This run uses the IHP SG13G2 PDK with a modified .lib file. The gates' delay, capacitance and power values were changed, so the results differ from those of the original IHP SG13G2. The other PDK files (.lef, .gds, wire RC) are unchanged.

===== src/rtl/mcu_pkg.sv =====
// Shared encodings for the multicycle MIPS sequencer: state enum, opcodes,
// ALU operation codes and datapath mux selects.
package mcu_pkg;

    typedef enum logic [3:0] {
        FETCH_A  = 4'd0,
        FETCH_W  = 4'd1,
        FETCH_IR = 4'd2,
        DECODE   = 4'd3,
        EXEC_R   = 4'd4,
        EXEC_I   = 4'd5,
        WB       = 4'd6,
        MEM_ADDR = 4'd7,
        MEM_RD   = 4'd8,
        MEM_WR   = 4'd9,
        BRANCH   = 4'd10,
        JUMP     = 4'd11,
        FAULT    = 4'd12
    } state_e;

    localparam logic [5:0] OP_RTYPE = 6'h00;
    localparam logic [5:0] OP_J     = 6'h02;
    localparam logic [5:0] OP_JAL   = 6'h03;
    localparam logic [5:0] OP_BEQ   = 6'h04;
    localparam logic [5:0] OP_BNE   = 6'h05;
    localparam logic [5:0] OP_ADDI  = 6'h08;
    localparam logic [5:0] OP_ADDIU = 6'h09;
    localparam logic [5:0] OP_ANDI  = 6'h0C;
    localparam logic [5:0] OP_ORI   = 6'h0D;
    localparam logic [5:0] OP_LUI   = 6'h0F;
    localparam logic [5:0] OP_LW    = 6'h23;
    localparam logic [5:0] OP_SW    = 6'h2B;

    localparam logic [3:0] ALU_ADD   = 4'h0;
    localparam logic [3:0] ALU_SUB   = 4'h1;
    localparam logic [3:0] ALU_AND   = 4'h2;
    localparam logic [3:0] ALU_OR    = 4'h3;
    localparam logic [3:0] ALU_SLT   = 4'h4;
    localparam logic [3:0] ALU_FUNCT = 4'hF;

    localparam logic [1:0] RF_RT  = 2'd0;
    localparam logic [1:0] RF_RD  = 2'd1;
    localparam logic [1:0] RF_R31 = 2'd2;

    localparam logic [1:0] WB_ALU = 2'd0;
    localparam logic [1:0] WB_MDR = 2'd1;
    localparam logic [1:0] WB_NPC = 2'd2;

    localparam logic [1:0] ASRC_REGB = 2'd0;
    localparam logic [1:0] ASRC_SEXT = 2'd1;
    localparam logic [1:0] ASRC_ZEXT = 2'd2;
    localparam logic [1:0] ASRC_LUI  = 2'd3;

    localparam logic [1:0] PCSEL_NPC = 2'd0;
    localparam logic [1:0] PCSEL_BR  = 2'd1;
    localparam logic [1:0] PCSEL_JMP = 2'd2;

    function automatic logic is_wait_state(input state_e s);
        return (s == FETCH_W) || (s == MEM_RD) || (s == MEM_WR);
    endfunction

endpackage


===== src/rtl/moc_watchdog.sv =====
// Memory-wait watchdog: counts wait cycles without moc; expired is combinational
// and fires on the cycle the count would reach MOC_TIMEOUT, unless moc is present.
module moc_watchdog #(
    parameter int unsigned MOC_TIMEOUT = 15
) (
    input  logic clk,
    input  logic reset,
    input  logic clear,
    input  logic tick,
    output logic expired
);
    localparam int unsigned CW = $clog2(MOC_TIMEOUT + 1);

    logic [CW-1:0] count_q;
    logic [CW-1:0] count_d;

    always_comb begin
        count_d = count_q;
        if (clear) begin
            count_d = '0;
        end else if (tick) begin
            count_d = count_q + CW'(1);
        end
    end

    assign expired = tick & ~clear & (count_q == CW'(MOC_TIMEOUT - 1));

    always_ff @(posedge clk) begin
        if (reset) begin
            count_q <= '0;
        end else begin
            count_q <= count_d;
        end
    end

endmodule


===== src/rtl/multicycle_control.sv =====
// Multicycle MIPS sequencer: Moore strobes per state, moc-qualified strobes in waits.
// R/I 6 cycles, lw 7, sw 6, branch/jump 5, +1 per extra wait; stalls on moc, faults on timeout.
module multicycle_control
    import mcu_pkg::*;
#(
    parameter int unsigned MOC_TIMEOUT = 15
) (
    input  logic       clk,
    input  logic       reset,
    input  logic [5:0] opcode,
    input  logic [5:0] funct,
    input  logic       zFlag,
    input  logic       moc,
    output logic       pcLoad,
    output logic       npcLoad,
    output logic       irLoad,
    output logic       marLoad,
    output logic       mdrLoad,
    output logic       mdrSource,
    output logic       memEnable,
    output logic       rw,
    output logic       regWrite,
    output logic [1:0] rfSource,
    output logic [1:0] wbSource,
    output logic [1:0] aluSource,
    output logic [3:0] aluCode,
    output logic [1:0] pcSelect,
    output logic       fault,
    output logic [3:0] state
);
    state_e     state_q, state_d;
    logic [5:0] op_q, op_d;
    logic       in_wait;
    logic       wd_expired;

    // funct is decoded by the ALU itself when aluCode is FUNCT.
    logic unused_funct;
    assign unused_funct = ^funct;

    assign in_wait = is_wait_state(state_q);

    moc_watchdog #(.MOC_TIMEOUT(MOC_TIMEOUT)) u_watchdog (
        .clk     (clk),
        .reset   (reset),
        .clear   (~in_wait),
        .tick    (in_wait & ~moc),
        .expired (wd_expired)
    );

    always_comb begin
        state_d   = state_q;
        op_d      = op_q;
        pcLoad    = 1'b0;
        npcLoad   = 1'b0;
        irLoad    = 1'b0;
        marLoad   = 1'b0;
        mdrLoad   = 1'b0;
        mdrSource = 1'b0;
        memEnable = 1'b0;
        rw        = 1'b0;
        regWrite  = 1'b0;
        rfSource  = RF_RT;
        wbSource  = WB_ALU;
        aluSource = ASRC_REGB;
        aluCode   = ALU_ADD;
        pcSelect  = PCSEL_NPC;
        fault     = 1'b0;

        case (state_q)
            FETCH_A: begin
                marLoad = 1'b1;
                state_d = FETCH_W;
            end
            FETCH_W: begin
                memEnable = 1'b1;
                rw        = 1'b1;
                if (moc) begin
                    mdrLoad = 1'b1;
                    state_d = FETCH_IR;
                end else if (wd_expired) begin
                    state_d = FAULT;
                end
            end
            FETCH_IR: begin
                irLoad  = 1'b1;
                npcLoad = 1'b1;
                state_d = DECODE;
            end
            DECODE: begin
                // Later states decode the latched opcode so outputs stay off the IR path.
                op_d = opcode;
                case (opcode)
                    OP_RTYPE:                                 state_d = EXEC_R;
                    OP_ADDI, OP_ADDIU, OP_ANDI, OP_ORI, OP_LUI: state_d = EXEC_I;
                    OP_LW, OP_SW:                             state_d = MEM_ADDR;
                    OP_BEQ, OP_BNE:                           state_d = BRANCH;
                    OP_J, OP_JAL:                             state_d = JUMP;
                    default:                                  state_d = FAULT;
                endcase
            end
            EXEC_R: begin
                aluSource = ASRC_REGB;
                aluCode   = ALU_FUNCT;
                state_d   = WB;
            end
            EXEC_I: begin
                case (op_q)
                    OP_ANDI: begin aluSource = ASRC_ZEXT; aluCode = ALU_AND; end
                    OP_ORI:  begin aluSource = ASRC_ZEXT; aluCode = ALU_OR;  end
                    OP_LUI:  begin aluSource = ASRC_LUI;  aluCode = ALU_OR;  end
                    default: begin aluSource = ASRC_SEXT; aluCode = ALU_ADD; end
                endcase
                state_d = WB;
            end
            WB: begin
                regWrite = 1'b1;
                pcLoad   = 1'b1;
                pcSelect = PCSEL_NPC;
                rfSource = (op_q == OP_RTYPE) ? RF_RD : RF_RT;
                wbSource = (op_q == OP_LW) ? WB_MDR : WB_ALU;
                state_d  = FETCH_A;
            end
            MEM_ADDR: begin
                aluSource = ASRC_SEXT;
                aluCode   = ALU_ADD;
                marLoad   = 1'b1;
                if (op_q == OP_SW) begin
                    mdrLoad   = 1'b1;
                    mdrSource = 1'b1;
                    state_d   = MEM_WR;
                end else begin
                    state_d = MEM_RD;
                end
            end
            MEM_RD: begin
                memEnable = 1'b1;
                rw        = 1'b1;
                if (moc) begin
                    mdrLoad = 1'b1;
                    state_d = WB;
                end else if (wd_expired) begin
                    state_d = FAULT;
                end
            end
            MEM_WR: begin
                memEnable = 1'b1;
                rw        = 1'b0;
                if (moc) begin
                    pcLoad   = 1'b1;
                    pcSelect = PCSEL_NPC;
                    state_d  = FETCH_A;
                end else if (wd_expired) begin
                    state_d = FAULT;
                end
            end
            BRANCH: begin
                aluCode  = ALU_SUB;
                pcLoad   = 1'b1;
                pcSelect = (((op_q == OP_BEQ) && zFlag) || ((op_q == OP_BNE) && !zFlag))
                           ? PCSEL_BR : PCSEL_NPC;
                state_d  = FETCH_A;
            end
            JUMP: begin
                pcLoad   = 1'b1;
                pcSelect = PCSEL_JMP;
                if (op_q == OP_JAL) begin
                    regWrite = 1'b1;
                    rfSource = RF_R31;
                    wbSource = WB_NPC;
                end
                state_d = FETCH_A;
            end
            FAULT: begin
                fault = 1'b1;
            end
            default: begin
                state_d = FAULT;
            end
        endcase

        // Reset masks every strobe so an in-flight access is abandoned without side effects.
        if (reset) begin
            pcLoad    = 1'b0;
            npcLoad   = 1'b0;
            irLoad    = 1'b0;
            marLoad   = 1'b0;
            mdrLoad   = 1'b0;
            mdrSource = 1'b0;
            memEnable = 1'b0;
            rw        = 1'b0;
            regWrite  = 1'b0;
            rfSource  = RF_RT;
            wbSource  = WB_ALU;
            aluSource = ASRC_REGB;
            aluCode   = ALU_ADD;
            pcSelect  = PCSEL_NPC;
            fault     = 1'b0;
        end
    end

    always_ff @(posedge clk) begin
        if (reset) begin
            state_q <= FETCH_A;
            op_q    <= '0;
        end else begin
            state_q <= state_d;
            op_q    <= op_d;
        end
    end

    assign state = state_q;

endmodule


===== config.mk =====
export PLATFORM = ihp-sg13g2
export DESIGN_NAME = multicycle_control
export DESIGN_NICKNAME = d
export VERILOG_FILES = /design/src/rtl/mcu_pkg.sv /design/src/rtl/moc_watchdog.sv /design/src/rtl/multicycle_control.sv
export SDC_FILE = /design/constraint.sdc
export NUM_CORES = 1
export LEC_CHECK = 0
export BUFFER_PORTS_ARGS = -buffer_cell sg13g2_buf_2
export CAP_MARGIN = 10
export CORE_ASPECT_RATIO = 0.75
export CORE_UTILIZATION = 31
export CTS_CLUSTER_SIZE = 7
export DETAILED_ROUTE_END_ITERATION = 8
export LIB_FILES = /design/modified/sg13g2_stdcell_typ_1p20V_25C.lib
export SLEW_MARGIN = 20
export SYNTH_ARGS = -nofsm -noshare
export SYNTH_HDL_FRONTEND = slang
export SYNTH_SLANG_ARGS = --single-unit

===== constraint.sdc =====
create_clock -name clk -period 1.3 [get_ports clk]
set_input_delay 0.13 -clock clk [delete_from_list [all_inputs] [get_ports clk]]
set_output_delay 0.13 -clock clk [all_outputs]
set_load 0.01 [all_outputs]

===== ihp-sg13g2_excerpts/config.mk =====
# From ihp-sg13g2/config.mk (excerpt)
# The design's config.mk overrides what is set with ?=.
export DONT_USE_CELLS += \
sg13g2_lgcp_1 \
sg13g2_sighold \
sg13g2_slgcp_1 \
sg13g2_dfrbp_2
export CORE_MARGIN ?= 17.5
export PLACE_DENSITY ?= 0.65
export MIN_ROUTING_LAYER    ?= Metal2
export MAX_ROUTING_LAYER    ?= Metal5

===== ihp-sg13g2_excerpts/tech.lef =====
# From ihp-sg13g2/lef/sg13g2_tech.lef (excerpt)
LAYER Metal1
  TYPE ROUTING ;
  DIRECTION HORIZONTAL ;
  PITCH 0.42 ;
  WIDTH 0.16 ;
END Metal1
LAYER Metal2
  TYPE ROUTING ;
  DIRECTION VERTICAL ;
  PITCH 0.48 ;
  WIDTH 0.20 ;
END Metal2
LAYER Metal3
  TYPE ROUTING ;
  DIRECTION HORIZONTAL ;
  PITCH 0.42 ;
  WIDTH 0.20 ;
END Metal3
LAYER Metal4
  TYPE ROUTING ;
  DIRECTION VERTICAL ;
  PITCH 0.48 ;
  WIDTH 0.20 ;
END Metal4
LAYER Metal5
  TYPE ROUTING ;
  DIRECTION HORIZONTAL ;
  PITCH 0.42 ;
  WIDTH 0.20 ;
END Metal5
# From ihp-sg13g2/lef/sg13g2_stdcell.lef (excerpt)
SITE CoreSite
  CLASS CORE ;
  SIZE 0.48 BY 3.78 ;
END CoreSite

===== ihp-sg13g2_excerpts/setRC.tcl =====
# From ihp-sg13g2/setRC.tcl (excerpt)
# Resistance in kohm and capacitance in pF, per um of wire. Final timing uses extracted values instead.
set_layer_rc -layer Metal2 -resistance 2.53519E-03 -capacitance 1.69121E-04
set_layer_rc -layer Metal3 -resistance 1.54329E-03 -capacitance 1.82832E-04
set_layer_rc -layer Metal4 -resistance 6.31424E-04 -capacitance 1.66454E-04
set_layer_rc -layer Metal5 -resistance 6.84051E-04 -capacitance 8.57431E-05
set_wire_rc -signal -resistance 2.07259E-03 -capacitance 1.73072E-04
set_wire_rc -clock -resistance 2.48603E-03 -capacitance 1.44812E-04

===== ihp-sg13g2_excerpts/modified/cells.lib =====
/* Modified .lib (not the original IHP SG13G2 values) */
/* Excerpt of the modified library that the flow read. Cells: for some kinds of gate, the type with
   the most total area after synthesis of run 1. It also covers part of the worst setup path after
   synthesis of run 1. Some of that path's arcs have their delay table, with only the index points
   near the path's slews and loads. Of an arc's conditions, only those that set its delay on the
   path are kept. The other tables are samples, cut to their first index points. Everything else is
   left out. */
/* /design/modified/sg13g2_stdcell_typ_1p20V_25C.lib (modified) */
library (sg13g2_stdcell_typ_1p20V_25C) {
  delay_model : table_lookup;
  capacitive_load_unit (1,pf);
  leakage_power_unit : "1pW";
  time_unit : "1ns";
  voltage_unit : "1V";
  nom_voltage : 1.2;
  power_lut_template (POWER_7x7ds1) {
    variable_1 : input_transition_time;
    variable_2 : total_output_net_capacitance;
  }
  lu_table_template (TIMING_DELAY_7x7ds1) {
    variable_1 : input_net_transition;
    variable_2 : total_output_net_capacitance;
  }
  power_lut_template (passive_POWER_7x1ds1) {
    variable_1 : input_transition_time;
  }
  cell (sg13g2_a21o_1) {
    area : 12.7008;
    pin (X) {
      direction : "output";
      function : "((A1*A2)+B1)";
      timing () {
        related_pin : "B1";
        timing_sense : positive_unate;
        timing_type : combinational;
        when : "(A1 * !A2)";
        cell_rise (TIMING_DELAY_7x7ds1) {
          index_1 ("0.0966, 0.174");
          index_2 ("0.001, 0.0234");
          values ( \
            "0.133031, 0.236839", \
            "0.165546, 0.272924" \
          );
        }
      }
    }
    pin (A1) {
      direction : "input";
      capacitance : 0.00345133;
      rise_capacitance : 0.00344167;
      fall_capacitance : 0.00346099;
    }
    pin (A2) {
      direction : "input";
      capacitance : 0.00356532;
      rise_capacitance : 0.00362127;
      fall_capacitance : 0.00350937;
    }
    pin (B1) {
      direction : "input";
      capacitance : 0.00334217;
      rise_capacitance : 0.00342387;
      fall_capacitance : 0.00326048;
    }
  }
  cell (sg13g2_a21oi_1) {
    area : 9.072;
    cell_leakage_power : 321.68;
    pin (Y) {
      direction : "output";
      function : "!((A1*A2)+B1)";
      internal_power () {
        related_pin : "B1";
        rise_power (POWER_7x7ds1) {
          index_1 ("0.0186, 0.0966, 0.174");
          index_2 ("0.001, 0.0234");
          values ( \
            "0.00224888, 0.00269757", \
            "0.00218927, 0.00244801", \
            "0.00234369, 0.00237125" \
          );
        }
      }
    }
    pin (A1) {
      direction : "input";
      capacitance : 0.00382768;
      rise_capacitance : 0.00379212;
      fall_capacitance : 0.00386324;
    }
    pin (A2) {
      direction : "input";
      capacitance : 0.00387285;
      rise_capacitance : 0.00393169;
      fall_capacitance : 0.00381401;
    }
    pin (B1) {
      direction : "input";
      capacitance : 0.00365543;
      rise_capacitance : 0.00374498;
      fall_capacitance : 0.00356589;
    }
  }
  cell (sg13g2_and2_1) {
    area : 9.072;
    cell_leakage_power : 322.007;
    pin (X) {
      direction : "output";
      function : "(A*B)";
      timing () {
        related_pin : "B";
        timing_sense : positive_unate;
        timing_type : combinational;
        cell_rise (TIMING_DELAY_7x7ds1) {
          index_1 ("0.0966, 0.174");
          index_2 ("0.001, 0.0234, 0.039");
          values ( \
            "0.160816, 0.270834, 0.339795", \
            "0.194119, 0.30603, 0.375081" \
          );
        }
      }
    }
    pin (A) {
      direction : "input";
      capacitance : 0.00353416;
      rise_capacitance : 0.00353667;
      fall_capacitance : 0.00353163;
    }
    pin (B) {
      direction : "input";
      capacitance : 0.00352521;
      rise_capacitance : 0.0035994;
      fall_capacitance : 0.00345101;
    }
  }
  cell (sg13g2_buf_16) {
    area : 45.36;
    cell_leakage_power : 2188.92;
    pin (X) {
      direction : "output";
      function : "A";
    }
    pin (A) {
      direction : "input";
      capacitance : 0.0208009;
      rise_capacitance : 0.0211497;
      fall_capacitance : 0.0204521;
    }
  }
  cell (sg13g2_buf_2) {
    area : 9.072;
    pin (X) {
      direction : "output";
      function : "A";
      timing () {
        related_pin : "A";
        timing_sense : positive_unate;
        timing_type : combinational;
        cell_rise (TIMING_DELAY_7x7ds1) {
          index_1 ("0.0186, 0.0966, 0.174");
          index_2 ("0.001, 0.0468");
          values ( \
            "0.0499008, 0.11232", \
            "0.0832225, 0.146603", \
            "0.104782, 0.169482" \
          );
        }
      }
    }
    pin (A) {
      direction : "input";
      capacitance : 0.0031955;
      rise_capacitance : 0.00324886;
      fall_capacitance : 0.00314213;
    }
  }
  cell (sg13g2_dfrbpq_1) {
    area : 48.9888;
    cell_leakage_power : 954.665;
    pin (Q) {
      direction : "output";
      function : "IQ";
      timing () {
        related_pin : "CLK";
        timing_sense : non_unate;
        timing_type : rising_edge;
        cell_rise (TIMING_DELAY_7x7ds1) {
          index_1 ("0.0186, 0.0966, 0.174");
          index_2 ("0.0234, 0.039");
          values ( \
            "0.254789, 0.304603", \
            "0.298657, 0.348604", \
            "0.328037, 0.377972" \
          );
        }
      }
    }
    pin (CLK) {
      direction : "input";
      capacitance : 0.00276968;
      rise_capacitance : 0.00296935;
      fall_capacitance : 0.00253673;
      internal_power () {
        rise_power (passive_POWER_7x1ds1) {
          index_1 ("0.0186, 0.0966");
          values ( \
            "0.0132562, 0.0127926" \
          );
        }
      }
    }
    pin (D) {
      direction : "input";
      capacitance : 0.00141962;
      rise_capacitance : 0.00140953;
      fall_capacitance : 0.00142972;
    }
    pin (RESET_B) {
      direction : "input";
      capacitance : 0.00508666;
      rise_capacitance : 0.00509659;
      fall_capacitance : 0.00507838;
    }
    ff (IQ,IQN) {
      clear : "RESET_B'";
      clocked_on : "CLK";
      next_state : "D";
    }
  }
  cell (sg13g2_inv_1) {
    area : 5.4432;
    cell_leakage_power : 126.006;
    pin (Y) {
      direction : "output";
      function : "!(A)";
      timing () {
        related_pin : "A";
        timing_sense : negative_unate;
        timing_type : combinational;
        cell_rise (TIMING_DELAY_7x7ds1) {
          index_1 ("0.0186, 0.0966");
          index_2 ("0.001, 0.0234");
          values ( \
            "0.0285849, 0.118007", \
            "0.0553684, 0.177057" \
          );
        }
      }
    }
    pin (A) {
      direction : "input";
      capacitance : 0.00398576;
      rise_capacitance : 0.00405769;
      fall_capacitance : 0.00391384;
    }
  }
  cell (sg13g2_nand2_1) {
    area : 7.2576;
    cell_leakage_power : 120.243;
    pin (Y) {
      direction : "output";
      function : "!(A*B)";
      timing () {
        related_pin : "B";
        timing_sense : negative_unate;
        timing_type : combinational;
        cell_fall (TIMING_DELAY_7x7ds1) {
          index_1 ("0.0186, 0.0966");
          index_2 ("0.001, 0.0234");
          values ( \
            "0.0308536, 0.112794", \
            "0.0525311, 0.145253" \
          );
        }
      }
      internal_power () {
        related_pin : "B";
        rise_power (POWER_7x7ds1) {
          index_1 ("0.0186, 0.0966, 0.174");
          index_2 ("0.001, 0.0234, 0.039");
          values ( \
            "0.0025895, 0.00278536, 0.0027526", \
            "0.00238699, 0.00260465, 0.00261155", \
            "0.00254143, 0.00252279, 0.00257205" \
          );
        }
      }
    }
    pin (A) {
      direction : "input";
      capacitance : 0.00294365;
      rise_capacitance : 0.00298619;
      fall_capacitance : 0.0029011;
    }
    pin (B) {
      direction : "input";
      capacitance : 0.00303768;
      rise_capacitance : 0.00315795;
      fall_capacitance : 0.0029174;
    }
  }
  cell (sg13g2_nor2_1) {
    area : 7.2576;
    cell_leakage_power : 228.869;
    pin (Y) {
      direction : "output";
      function : "!(A+B)";
    }
    pin (A) {
      direction : "input";
      capacitance : 0.00322312;
      rise_capacitance : 0.00319291;
      fall_capacitance : 0.00325333;
    }
    pin (B) {
      direction : "input";
      capacitance : 0.0030942;
      rise_capacitance : 0.00317234;
      fall_capacitance : 0.00301606;
    }
  }
  cell (sg13g2_nor2_2) {
    area : 10.8864;
    pin (Y) {
      direction : "output";
      function : "!(A+B)";
      timing () {
        related_pin : "B";
        timing_sense : negative_unate;
        timing_type : combinational;
        cell_rise (TIMING_DELAY_7x7ds1) {
          index_1 ("0.0186, 0.0966, 0.174");
          index_2 ("0.001, 0.0234");
          values ( \
            "0.0391367, 0.12514", \
            "0.064997, 0.167885", \
            "0.078304, 0.203632" \
          );
        }
      }
    }
    pin (A) {
      direction : "input";
      capacitance : 0.00615152;
      rise_capacitance : 0.00610306;
      fall_capacitance : 0.00619998;
    }
    pin (B) {
      direction : "input";
      capacitance : 0.00594058;
      rise_capacitance : 0.00609619;
      fall_capacitance : 0.00578496;
    }
  }
  cell (sg13g2_o21ai_1) {
    area : 9.072;
    cell_leakage_power : 167.165;
    pin (Y) {
      direction : "output";
      function : "!((A1+A2)*B1)";
      timing () {
        related_pin : "A1";
        timing_sense : negative_unate;
        timing_type : combinational;
        cell_rise (TIMING_DELAY_7x7ds1) {
          index_1 ("0.0186, 0.0966");
          index_2 ("0.001, 0.0234, 0.039");
          values ( \
            "0.0721888, 0.241517, 0.357463", \
            "0.102976, 0.276515, 0.392766" \
          );
        }
      }
    }
    pin (A1) {
      direction : "input";
      capacitance : 0.00461902;
      rise_capacitance : 0.00474593;
      fall_capacitance : 0.00449212;
    }
    pin (A2) {
      direction : "input";
      capacitance : 0.00457662;
      rise_capacitance : 0.00483273;
      fall_capacitance : 0.00432051;
    }
    pin (B1) {
      direction : "input";
      capacitance : 0.00439719;
      rise_capacitance : 0.00452048;
      fall_capacitance : 0.00427391;
    }
  }
  cell (sg13g2_or2_1) {
    area : 9.072;
    cell_leakage_power : 225.194;
    pin (X) {
      direction : "output";
      function : "(A+B)";
      timing () {
        related_pin : "A";
        timing_sense : positive_unate;
        timing_type : combinational;
        cell_rise (TIMING_DELAY_7x7ds1) {
          index_1 ("0.0186, 0.0966, 0.174");
          index_2 ("0.001, 0.0234");
          values ( \
            "0.0620034, 0.134575", \
            "0.102883, 0.176031", \
            "0.129247, 0.20335" \
          );
        }
      }
    }
    pin (A) {
      direction : "input";
      capacitance : 0.00301187;
      rise_capacitance : 0.00300035;
      fall_capacitance : 0.00302339;
    }
    pin (B) {
      direction : "input";
      capacitance : 0.00280249;
      rise_capacitance : 0.00286573;
      fall_capacitance : 0.00273923;
    }
  }
  cell (sg13g2_tiehi) {
    area : 7.2576;
    cell_leakage_power : 156.778;
    pin (L_HI) {
      direction : "output";
      function : "1";
    }
  }
  cell (sg13g2_xor2_1) {
    area : 14.5152;
    cell_leakage_power : 256.896;
    pin (X) {
      direction : "output";
      function : "(A^B)";
      timing () {
        related_pin : "A";
        timing_sense : non_unate;
        timing_type : combinational;
        cell_rise (TIMING_DELAY_7x7ds1) {
          index_1 ("0.0186, 0.0966");
          index_2 ("0.001, 0.0234");
          values ( \
            "0.0898511, 0.291721", \
            "0.13363, 0.342364" \
          );
        }
      }
    }
    pin (A) {
      direction : "input";
      capacitance : 0.00597508;
      rise_capacitance : 0.0060462;
      fall_capacitance : 0.00590396;
    }
    pin (B) {
      direction : "input";
      capacitance : 0.00534103;
      rise_capacitance : 0.00542544;
      fall_capacitance : 0.00525663;
    }
  }
}

The following results are with the modified .lib, not the original.
# Use of the excerpt's cells after synthesis of run 1
synth_cell_usage:
  columns: ["lib_cell", "count", "total_area_um2"]
  rows:
  - ["dfrbpq_1", 14, 685.8]
  - ["nand2_1", 22, 159.7]
  - ["a21oi_1", 14, 127.0]
  - ["nor2_1", 17, 123.4]
  - ["o21ai_1", 9, 81.6]
  - ["xor2_1", 5, 72.6]
  - ["inv_1", 11, 59.9]
  - ["and2_1", 6, 54.4]
  - ["buf_16", 1, 45.4]
  - ["buf_2", 3, 27.2]
  - ["or2_1", 3, 27.2]
  - ["a21o_1", 2, 25.4]
  - ["nor2_2", 1, 10.9]
  - ["tiehi", 1, 7.3]
  - ["other types (19)", 57, 613.2]
  - ["total", 166, 2120.9]

# Slew, load and delay along the worst setup path after synthesis of run 1
# OpenSTA, ideal clock, no wires.
synth_launch:
  path_kind: "register to output"
  launch_clk_at_ns: 0.0000
synth_arcs:
  columns: ["lib_cell", "pins", "edge_in_out", "input_slew_ns", "fanout", "load_cap_pF", "arc_delay_ns"]
  rows:
  - ["dfrbpq_1", "CLK -> Q", "rise -> rise", 0.0000, 3, 0.0348, 0.2806]
  - ["and2_1", "B -> X", "rise -> rise", 0.1708, 1, 0.0032, 0.2040]
  - ["buf_2", "A -> X", "rise -> rise", 0.0492, 7, 0.0249, 0.0957]
  - ["nand2_1", "B -> Y", "rise -> fall", 0.0554, 1, 0.0058, 0.0597]
  - ["nor2_2", "B -> Y", "fall -> rise", 0.0559, 2, 0.0136, 0.1042]
  - ["and4_1", "D -> X", "rise -> rise", 0.0988, 3, 0.0162, 0.3551]
  - ["a21o_1", "B1 -> X", "rise -> rise", 0.1447, 1, 0.0100, 0.1958]
synth_path_end:
  arrival_time_ns: 1.2951
  t_required_ns: 1.1700
  setup_slack_ns: -0.1251

The following results are with the modified .lib, not the original.
==> run summary, run 1 <==
max-cap violations - 0
first-pass GRT wire length - 8899 microns
Wirelength per Cell - 20.76 microns
# Taps - 0
CTS clock-pin slew for the worst setup and hold paths - 0.04 ns
DRT Pass-1 Iters - 4
Vias - 1435
die width - 130.5 microns
Pleak - 538.9 nW
post-synth cell types - 33
sequential share of the synthesized area - 32.34%
startpoint types - flip-flop
relative slew slack - 90.71%
crit path max fanout - 3
Hold Crit Class - in -> reg
Port Buffers - 35
Main synth FF type - dfrbpq_1
layout cell share with drive strength beyond 1 - 36.82%
Clock Latency Late Sink - 0.16 ns
vias per cell - 5.181
GRT Total Usage - 5.481%
max-fanout violation count - 0
Routed Antenna Nets - 0
Synth Register Bits - 14
Mapped Avg Cell Area - 12.78 sq um
Initial DRC Count - 108
post-DP HPWL - 4054 microns
Max Clk Rate - 693.3 MHz
WL Metal3 - 2564 microns
Final Hold Vio Count - 0
post-place setup slack - -0.002253 ns
setup ws final - -0.1423 ns
Crit. End Element - primary output
Ys Warns - 1
minimum clock period - 1.442 ns
Final Setup Violations - 9
setup TNS - -0.8479 ns
Power Dens Cells - 528.5 nW/um^2
clk buf depth - 2
Min Hold Slack - 0.2017 ns
clk sink count - 14
Clock Root Buffer - buf_4
die area - 13920 sq um
worst slew pin tran - 0.2330 ns
Die Y - 106.6 microns
failing checks - setup timing
WL Metal2 - 3090 microns
non-filler cells, final - 277
H-tree Lvls - 1
CP arrival - 1.31 ns
Core ar. - 6467 sq um
DRC - 0
max-slew violations - 0
vias in the first global route - 1537
RD Place Congestion - 0.5384
TritonCTS clock tree - done
Rows - 18
Num CTS Buffers - 3
largest net degree at the start of global routing - 9
Remaining Overflow, GRT - 0
Routed WL - 5750 microns
Metal4 routed WL - 95 microns
Mapped Cells - 166
Fin Clk Skew - 0.0002600 ns
number of diodes - 0
r2r setup slk - 0.01 ns
placed insts - 240
Post-Syn Area - 2121 sq um
status - finished with violations
initial core utilization - 32.80%
unrepaired setup endpoints after global routing - true
Crit Path Category - reg -> out
Req. time, crit path - 1.17 ns
Layout area overhead - 56.54%
maximum VDD drop - 4.476 mV
initial antenna violation count - 0
I/O pin total - 42
final-stage net count - 294
crit share post-route - 110.9%
[cells in the mapped netlist (all sizes together), types with 3 or more instances]
library cell  instances  area (sq um)
nor3                  9         88.91
or2                   3         27.22
nand3                 6         54.43
a22oi                 3         32.55
xor2                  5         72.58
nor2b                 6         58.06
o21ai                 9         81.65
inv                  12         67.13
a21oi                14         127.0
a221oi                3         43.55
and3                  3         38.10
nor4                  7         76.20
nand2                23         170.6
and2                  6         54.43
nor2                 18         134.3
buf                  11         139.7
dfrbpq               14         685.8
[through the flow]
step	util, %	power, mW	instance area (sq um)
floorplan	-	1.181	2224
global placement	41.47	1.336	2682
detailed placement	41.47	1.342	2682
CTS	45.74	1.567	2957
global route	51.35	1.851	3320
finish	51.35	1.755	3320
[power by group]
part	internal (mW)	total, mW	switching (mW)
registers	0.783	0.813	0.0299
logic	0.363	0.771	0.407
clock network	0.0762	0.171	0.0944
total	1.22	1.75	0.531
[sequential cells by signal (all words and copies together), names as in the netlist]
| name | flops |
|---|---|
| op_q | 6 |
| state | 4 |
| u_watchdog.count_q | 4 |
[per-layer routing]
layer / share of wire (%) / global-route usage (%)
Metal3: 45 / 8.877
Metal5: 0 / 0
Metal2: 54 / 13.82
Metal4: 1.7 / 0
[logic make-up after synthesis]
logic type | share of synthesized area [%]
AOI/OAI and AO/OA | 14.62
xor gates and xnor gates | 4.791
buffers and inverters | 9.752
DFF | 32.34
other | 0.3422
and+or+nand+nor | 38.15
[area by class of cell]
class                   count  area (sq um)
fillers                   401          3146
tie cells                  14         101.6
flip-flops and latches     14         696.7
repair buffers            105          1007
clock buffers               4         50.80
multi-input cells         128          1379
inverters                  12         85.28
[repair_timing]
action	CTS	global route
pin swaps	12	19
endpoints found under the setup margin	23	26
hold buffers	0	0
resized for setup	23	41
setup buffers	21	21
[worst max-delay path, cell delays in order (launching register included)]
cell      delay, ns
dfrbpq_2       0.23
buf_2          0.07
inv_2          0.03
nand4_1        0.14
nor3_2         0.13
buf_2          0.10
and3_1         0.21
a21o_1         0.15
buf_2          0.08
[worst paths after layout]
kind | startpoint | end | cells after the start
hold reg to reg | op_q[3] | op_q[3] | 2
setup / recovery | op_q[2] | mdrLoad | 8
setup reg to reg | state[1] | state[0] | 7
hold / removal | opcode[4] | op_q[4] | 3
[placed cells by master, fill, tap and decap left out, types with 8 or more instances in the layout]
cell type  instances
buf_1             48
buf_2             48
dfrbpq_1           8
inv_1              9
nand2_1           16
nor2_1            14
o21ai_1            9
tiehi             14
No activity file was read; power rests on OpenSTA's default activity.
==> run 2, diff against run 1 <==
- BUFFER_PORTS_ARGS: -buffer_cell sg13g2_buf_2 -> not set
- DONT_BUFFER_PORTS: not set -> 1
The following results are with the modified .lib, not the original.
==> run 2 against run 1 <==
  * The flow still finishes with violations (setup timing)
  * Routed wire length fell by 12%
  * Non-clock buffer count fell by 51
  * Design area fell by 20%
  * Clock skew rose by 0.0011 ns
  * Flip-flop and latch count did not move
  * Die area did not move
  * Power fell by 14%
  * Sequential power rose by 1%
  * Clock power rose by 2%
  * Final cell count fell by 18%
  * Sequential share of layout area rose by 5.3 points
  * Largest power group unchanged
==> run summary, run 2 (synthesized netlist as in run 1, its figures left out) <==
setup ws final - -0.08595 ns
Worst path slowest cell - and4_1
clk sink count - 14
failing checks - setup timing
Pleak - 640.3 nW
# Taps - 0
CTS clock-pin slew for the worst setup and hold paths - 0.05 ns
placed inst area - 2368 sq um
Num CTS Buffers - 3
Crit. End Element - primary output
initial antenna violation count - 0
Metal4 routed WL - 34 microns
Max Clk Rate - 721.5 MHz
Largest Register - op_q
WL Metal2 - 2590 microns
Routed WL - 5044 microns
Final Setup Violations - 8
Crit Path Category - reg -> out
max-fanout violation count - 0
crit path max fanout - 5
Final Hold Vio Count - 0
Wirelength per Cell - 22.32 microns
status - finished with violations
max-cap violations - 0
final-stage net count - 243
TritonCTS clock tree - done
crit share post-route - 106.6%
H-tree Lvls - 1
vias in the first global route - 1312
Vias - 1257
final core occ - 40.99%
final instance area - 2651 sq um
number of diodes - 0
WL Metal3 - 2419 microns
first-pass GRT wire length - 7869 microns
Clock Root Buffer - buf_4
die width - 130.5 microns
Hold Crit Class - in -> reg
layout cell share with drive strength beyond 1 - 19.03%
Remaining Overflow, GRT - 0
Req. time, crit path - 1.17 ns
startpoint types - flip-flop
Power Dens Cells - 569.5 nW/um^2
worst slew pin tran - 0.2615 ns
Routed Antenna Nets - 0
Fin Clk Skew - 0.001344 ns
maximum VDD drop - 3.001 mV
commonest non-fill, non-tap cell in the layout - buf_1
unrepaired setup endpoints after global routing - true
worst-path cell chain - and2_2 -> nand2_2 -> nor2_2 -> and4_1 -> a21o_1
I/O pin total - 42
most frequent cells in the layout - buf_1, nand2_1, nor2_1
DRT Pass-1 Iters - 4
relative slew slack - 89.57%
Max stage delay on crit path - 0.26 ns
clk buf depth - 2
post-place setup slack - -0.06831 ns
Layout area overhead - 24.98%
initial core utilization - 32.80%
max FFs per register - 6
Die Y - 106.6 microns
minimum clock period - 1.386 ns
Port Buffers - 0
Rows - 18
Min Hold Slack - 0.03851 ns
max-slew violations - 0
DRC - 0
Initial DRC Count - 57
vias per cell - 5.562
Clock Latency Late Sink - 0.16 ns
post-DP HPWL - 3964 microns
RD Place Congestion - 0.5118
die area - 13920 sq um
largest net degree at the start of global routing - 21
CP arrival - 1.26 ns
GRT Total Usage - 5.052%
Core ar. - 6467 sq um
hold-fix buffers at CTS - 0
-- run 2: cell count changes in the layout (fill, tap and decap cells not counted), moves of 2 or more --
| cell | before | now |
|---|---|---|
| nor4_1 | 2 | 4 |
| nor4_2 | 5 | 3 |
| nand2_2 | 7 | 2 |
| a21oi_2 | 7 | 0 |
| buf_8 | 6 | 0 |
| buf_2 | 48 | 11 |
| nand2_1 | 16 | 21 |
| buf_1 | 48 | 42 |
| a21oi_1 | 7 | 14 |
-- run 2: cell type report --
type / instances / area (sq um)
tie cells: 14 / 101.6
repair buffers: 54 / 426.4
clock buffers: 4 / 50.80
multi-input cells: 128 / 1301
flip-flops and latches: 14 / 696.7
inverters: 12 / 74.39
fillers: 422 / 3816
-- run 2: where the power goes --
part | internal, mW | switching, mW
Combinational | 0.212 | 0.302
Sequential | 0.783 | 0.0385
Clock | 0.0763 | 0.0977
Total | 1.07 | 0.438
-- run 2: routing by layer --
| layer | GRT usage (%) | share of wire [%] | vias to the layer above |
|---|---|---|---|
| Metal1 | - | - | 682 |
| Metal2 | 12.28 | 51 | 563 |
| Metal3 | 8.501 | 48 | 12 |
| Metal4 | 0 | 0.67 | 0 |
| Metal5 | 0 | 0 | - |
-- run 2: worst paths after layout --
kind	endpoint	slack (ns)	depth (start not counted)	from
worst max-delay path	regWrite	-0.09	5	state[1]
worst min register to register	op_q[5]	0.41	2	op_q[5]
worst max register to register	state[0]	0	5	state[1]
worst min-delay path	op_q[0]	0.04	1	reset
-- run 2: worst max-delay path: cells and delay by family, from the launching register on --
kind               cells  cell delay, ns
AOI/OAI and AO/OA      1            0.21
and+or+nand+nor        4            0.65
DFF                    1            0.24
-- run 2: what timing repair did --
item                                    4_1_cts  5_1_grt
endpoints found under the hold margin         0        0
setup buffers                                13        4
endpoints found under the setup margin       23       29
gates resized for setup                      14       12
pin swaps                                    10        7
gates cloned                                  0        0
-- run 2: per-stage QoR --
step	TNS [ns]	total power [mW]	instances
after CTS	-0.5576	1.476	222
final	-0.3215	1.510	226
after floorplan	-0.006508	1.181	179
after global placement	-0.2220	1.271	205
after global routing	-2.405	1.588	226
after detailed placement	-0.3165	1.277	205
==> run 3, diff against run 2 <==
- CELL_PAD_IN_SITES_DETAIL_PLACEMENT: not set -> 0
- CELL_PAD_IN_SITES_GLOBAL_PLACEMENT: not set -> 1
- PLACE_DENSITY_LB_ADDON: not set -> 0.1
The following results are with the modified .lib, not the original.
==> run 3 against run 2 <==
  * The flow still finishes with violations (setup timing)
  * Critical path depth is the same
  * Flip-flop and latch count is the same
  * Design area grew 11%
  * Combinational power grew 19%
  * First-iteration DRC count grew 49%
  * Core utilization grew 4.6 points
  * Critical endpoint unchanged
  * Largest cell class unchanged
  * Largest power group unchanged
==> run summary, run 3 (synthesized netlist as in run 1, its figures left out) <==
status - finished with violations
worst slew pin tran - 0.2436 ns
Logic pwr share - 38.3%
initial core utilization - 32.80%
clk buf depth - 2
Initial DRC Count - 85
Final Setup Violations - 4
Clock Latency Late Sink - 0.16 ns
sw power - 464.6 uW
switching part of the total - 29.08%
WL Metal3 - 2748 microns
die area - 13920 sq um
post-DP HPWL - 4053 microns
WL Metal2 - 2610 microns
Power Dens Cells - 541.8 nW/um^2
crit path max fanout - 3
Remaining Overflow, GRT - 0
failing checks - setup timing
startpoint types - flip-flop
final-stage net count - 259
maximum VDD drop - 3.309 mV
Port Buffers - 0
Internal - 1.132 mW
TritonCTS clock tree - done
reg2reg end - state[2]
DRC - 0
Layout area overhead - 39.01%
multi-input combinational cell area - 1381 sq um
DRT Pass-1 Iters - 4
Fillers - 410
Max Clk Rate - 735.7 MHz
Clock Root Buffer - buf_4
final core occ - 45.59%
Crit. End Element - primary output
GRT Total Usage - 5.496%
placed inst area - 2384 sq um
Routed WL - 5505 microns
max-cap violations - 0
Final Hold Vio Count - 0
Worst Setup EP - regWrite
Core ar. - 6467 sq um
most frequent cells in the layout - buf_1, buf_2, nor2_1
Req. time, crit path - 1.17 ns
setup ws final - -0.05919 ns
# Taps - 0
Hold Crit Class - in -> reg
Crit Path Category - reg -> out
Largest Register - op_q
die width - 130.5 microns
CTS clock-pin slew for the worst setup and hold paths - 0.04 ns
Pleak - 599.4 nW
hold-fix buffers at CTS - 0
initial antenna violation count - 0
RR Startpoint - state[0]
Rows - 18
Routed Antenna Nets - 0
Wirelength per Cell - 22.75 microns
RD Place Congestion - 0.5069
r2r setup slk - 0.01 ns
I/O pin total - 42
max FFs per register - 6
largest net degree at the start of global routing - 21
vias in the first global route - 1373
Fin Clk Skew - 0.001989 ns
clock power share - 10.5%
H-tree Lvls - 1
crit share post-route - 104.6%
first-pass GRT wire length - 8654 microns
Die Y - 106.6 microns
sequential power share - 51.2%
relative slew slack - 90.28%
max-fanout violation count - 0
FF+latch area - 700.4 sq um
minimum clock period - 1.359 ns
depth of the most critical reg-to-reg path - 8
max-slew violations - 0
vias per cell - 5.640
Num CTS Buffers - 3
layout cell share with drive strength beyond 1 - 30.99%
unrepaired setup endpoints after global routing - true
Metal4 routed WL - 146 microns
clk sink count - 14
number of diodes - 0
final instance area - 2948 sq um
CP arrival - 1.23 ns
Vias - 1365
crit path from - state[0]
commonest non-fill, non-tap cell in the layout - buf_1
-- run 3: changes by cell type in the layout (fill, tap and decap cells not counted), moves of 3 or more --
cell | previous run | this run
buf_2 | 11 | 19
nand2_1 | 21 | 14
a21oi_1 | 14 | 8
nand2_2 | 2 | 9
a21oi_2 | 0 | 6
buf_4 | 5 | 8
buf_8 | 0 | 4
-- run 3: worst max-delay path, stage by stage, from the launching register on --
cell and delay, ns:
dfrbpq_2 0.24, and2_2 0.22, nand2_2 0.06, nor2_2 0.09
and4_1 0.28, a21o_1 0.19
-- run 3: routing by layer --
layer	vias to the layer above	global-route usage [%]	part of all wire, %
Metal5	-	0	0
Metal1	713	-	-
Metal3	29	9.328	50
Metal4	0	0.1790	2.7
Metal2	623	13.07	47
-- run 3: final cells by class --
type	count	share of cell area [%]
inverters	12	2.400
tie cells	14	3.446
multi-input cells	128	46.83
repair buffers	70	21.85
flip-flops and latches	14	23.75
clock buffers	4	1.723
-- run 3: worst min path at each step --
stage | depth (start not counted) | end | slack, ns | startpoint
2_1_floorplan | 2 | op_q[0] | 0.27 | opcode[0]
6_report | 1 | op_q[1] | 0.04 | reset
3_3_place_gp | 1 | op_q[4] | 0.22 | reset
3_5_place_dp | 1 | op_q[1] | 0.22 | reset
5_1_grt | 1 | op_q[0] | 0.04 | reset
4_1_cts | 1 | state[3] | 0.05 | reset
-- run 3: power by group through the flow --
stage	logic, mW	clock network [mW]	registers, mW
after detailed placement	0.469	0	0.819
after CTS	0.533	0.173	0.813
final	0.612	0.167	0.818
after global placement	0.467	0	0.819
after global routing	0.672	0.193	0.821
after floorplan	0.351	0	0.830
-- run 3: repair_timing --
item / 4_1_cts / 5_1_grt
endpoints found under the setup margin: 15 / 25
setup buffers: 23 / 11
resized for setup: 25 / 33
gates cloned: 0 / 0
pin swaps: 14 / 21
-- run 3: per-stage QoR --
step	instances	hold slack, ns	setup TNS (ns)	worst slack (ns)	power (mW)
floorplan	179	0.2691	-0.006508	-0.006508	1.181
finish	242	0.03878	-0.09902	-0.05919	1.597
global route	242	0.04425	-1.146	-0.1393	1.686
detailed placement	207	0.2235	0	0.02464	1.288
global placement	207	0.2200	0	0.03194	1.287
CTS	234	0.05158	-0.1558	-0.04720	1.520
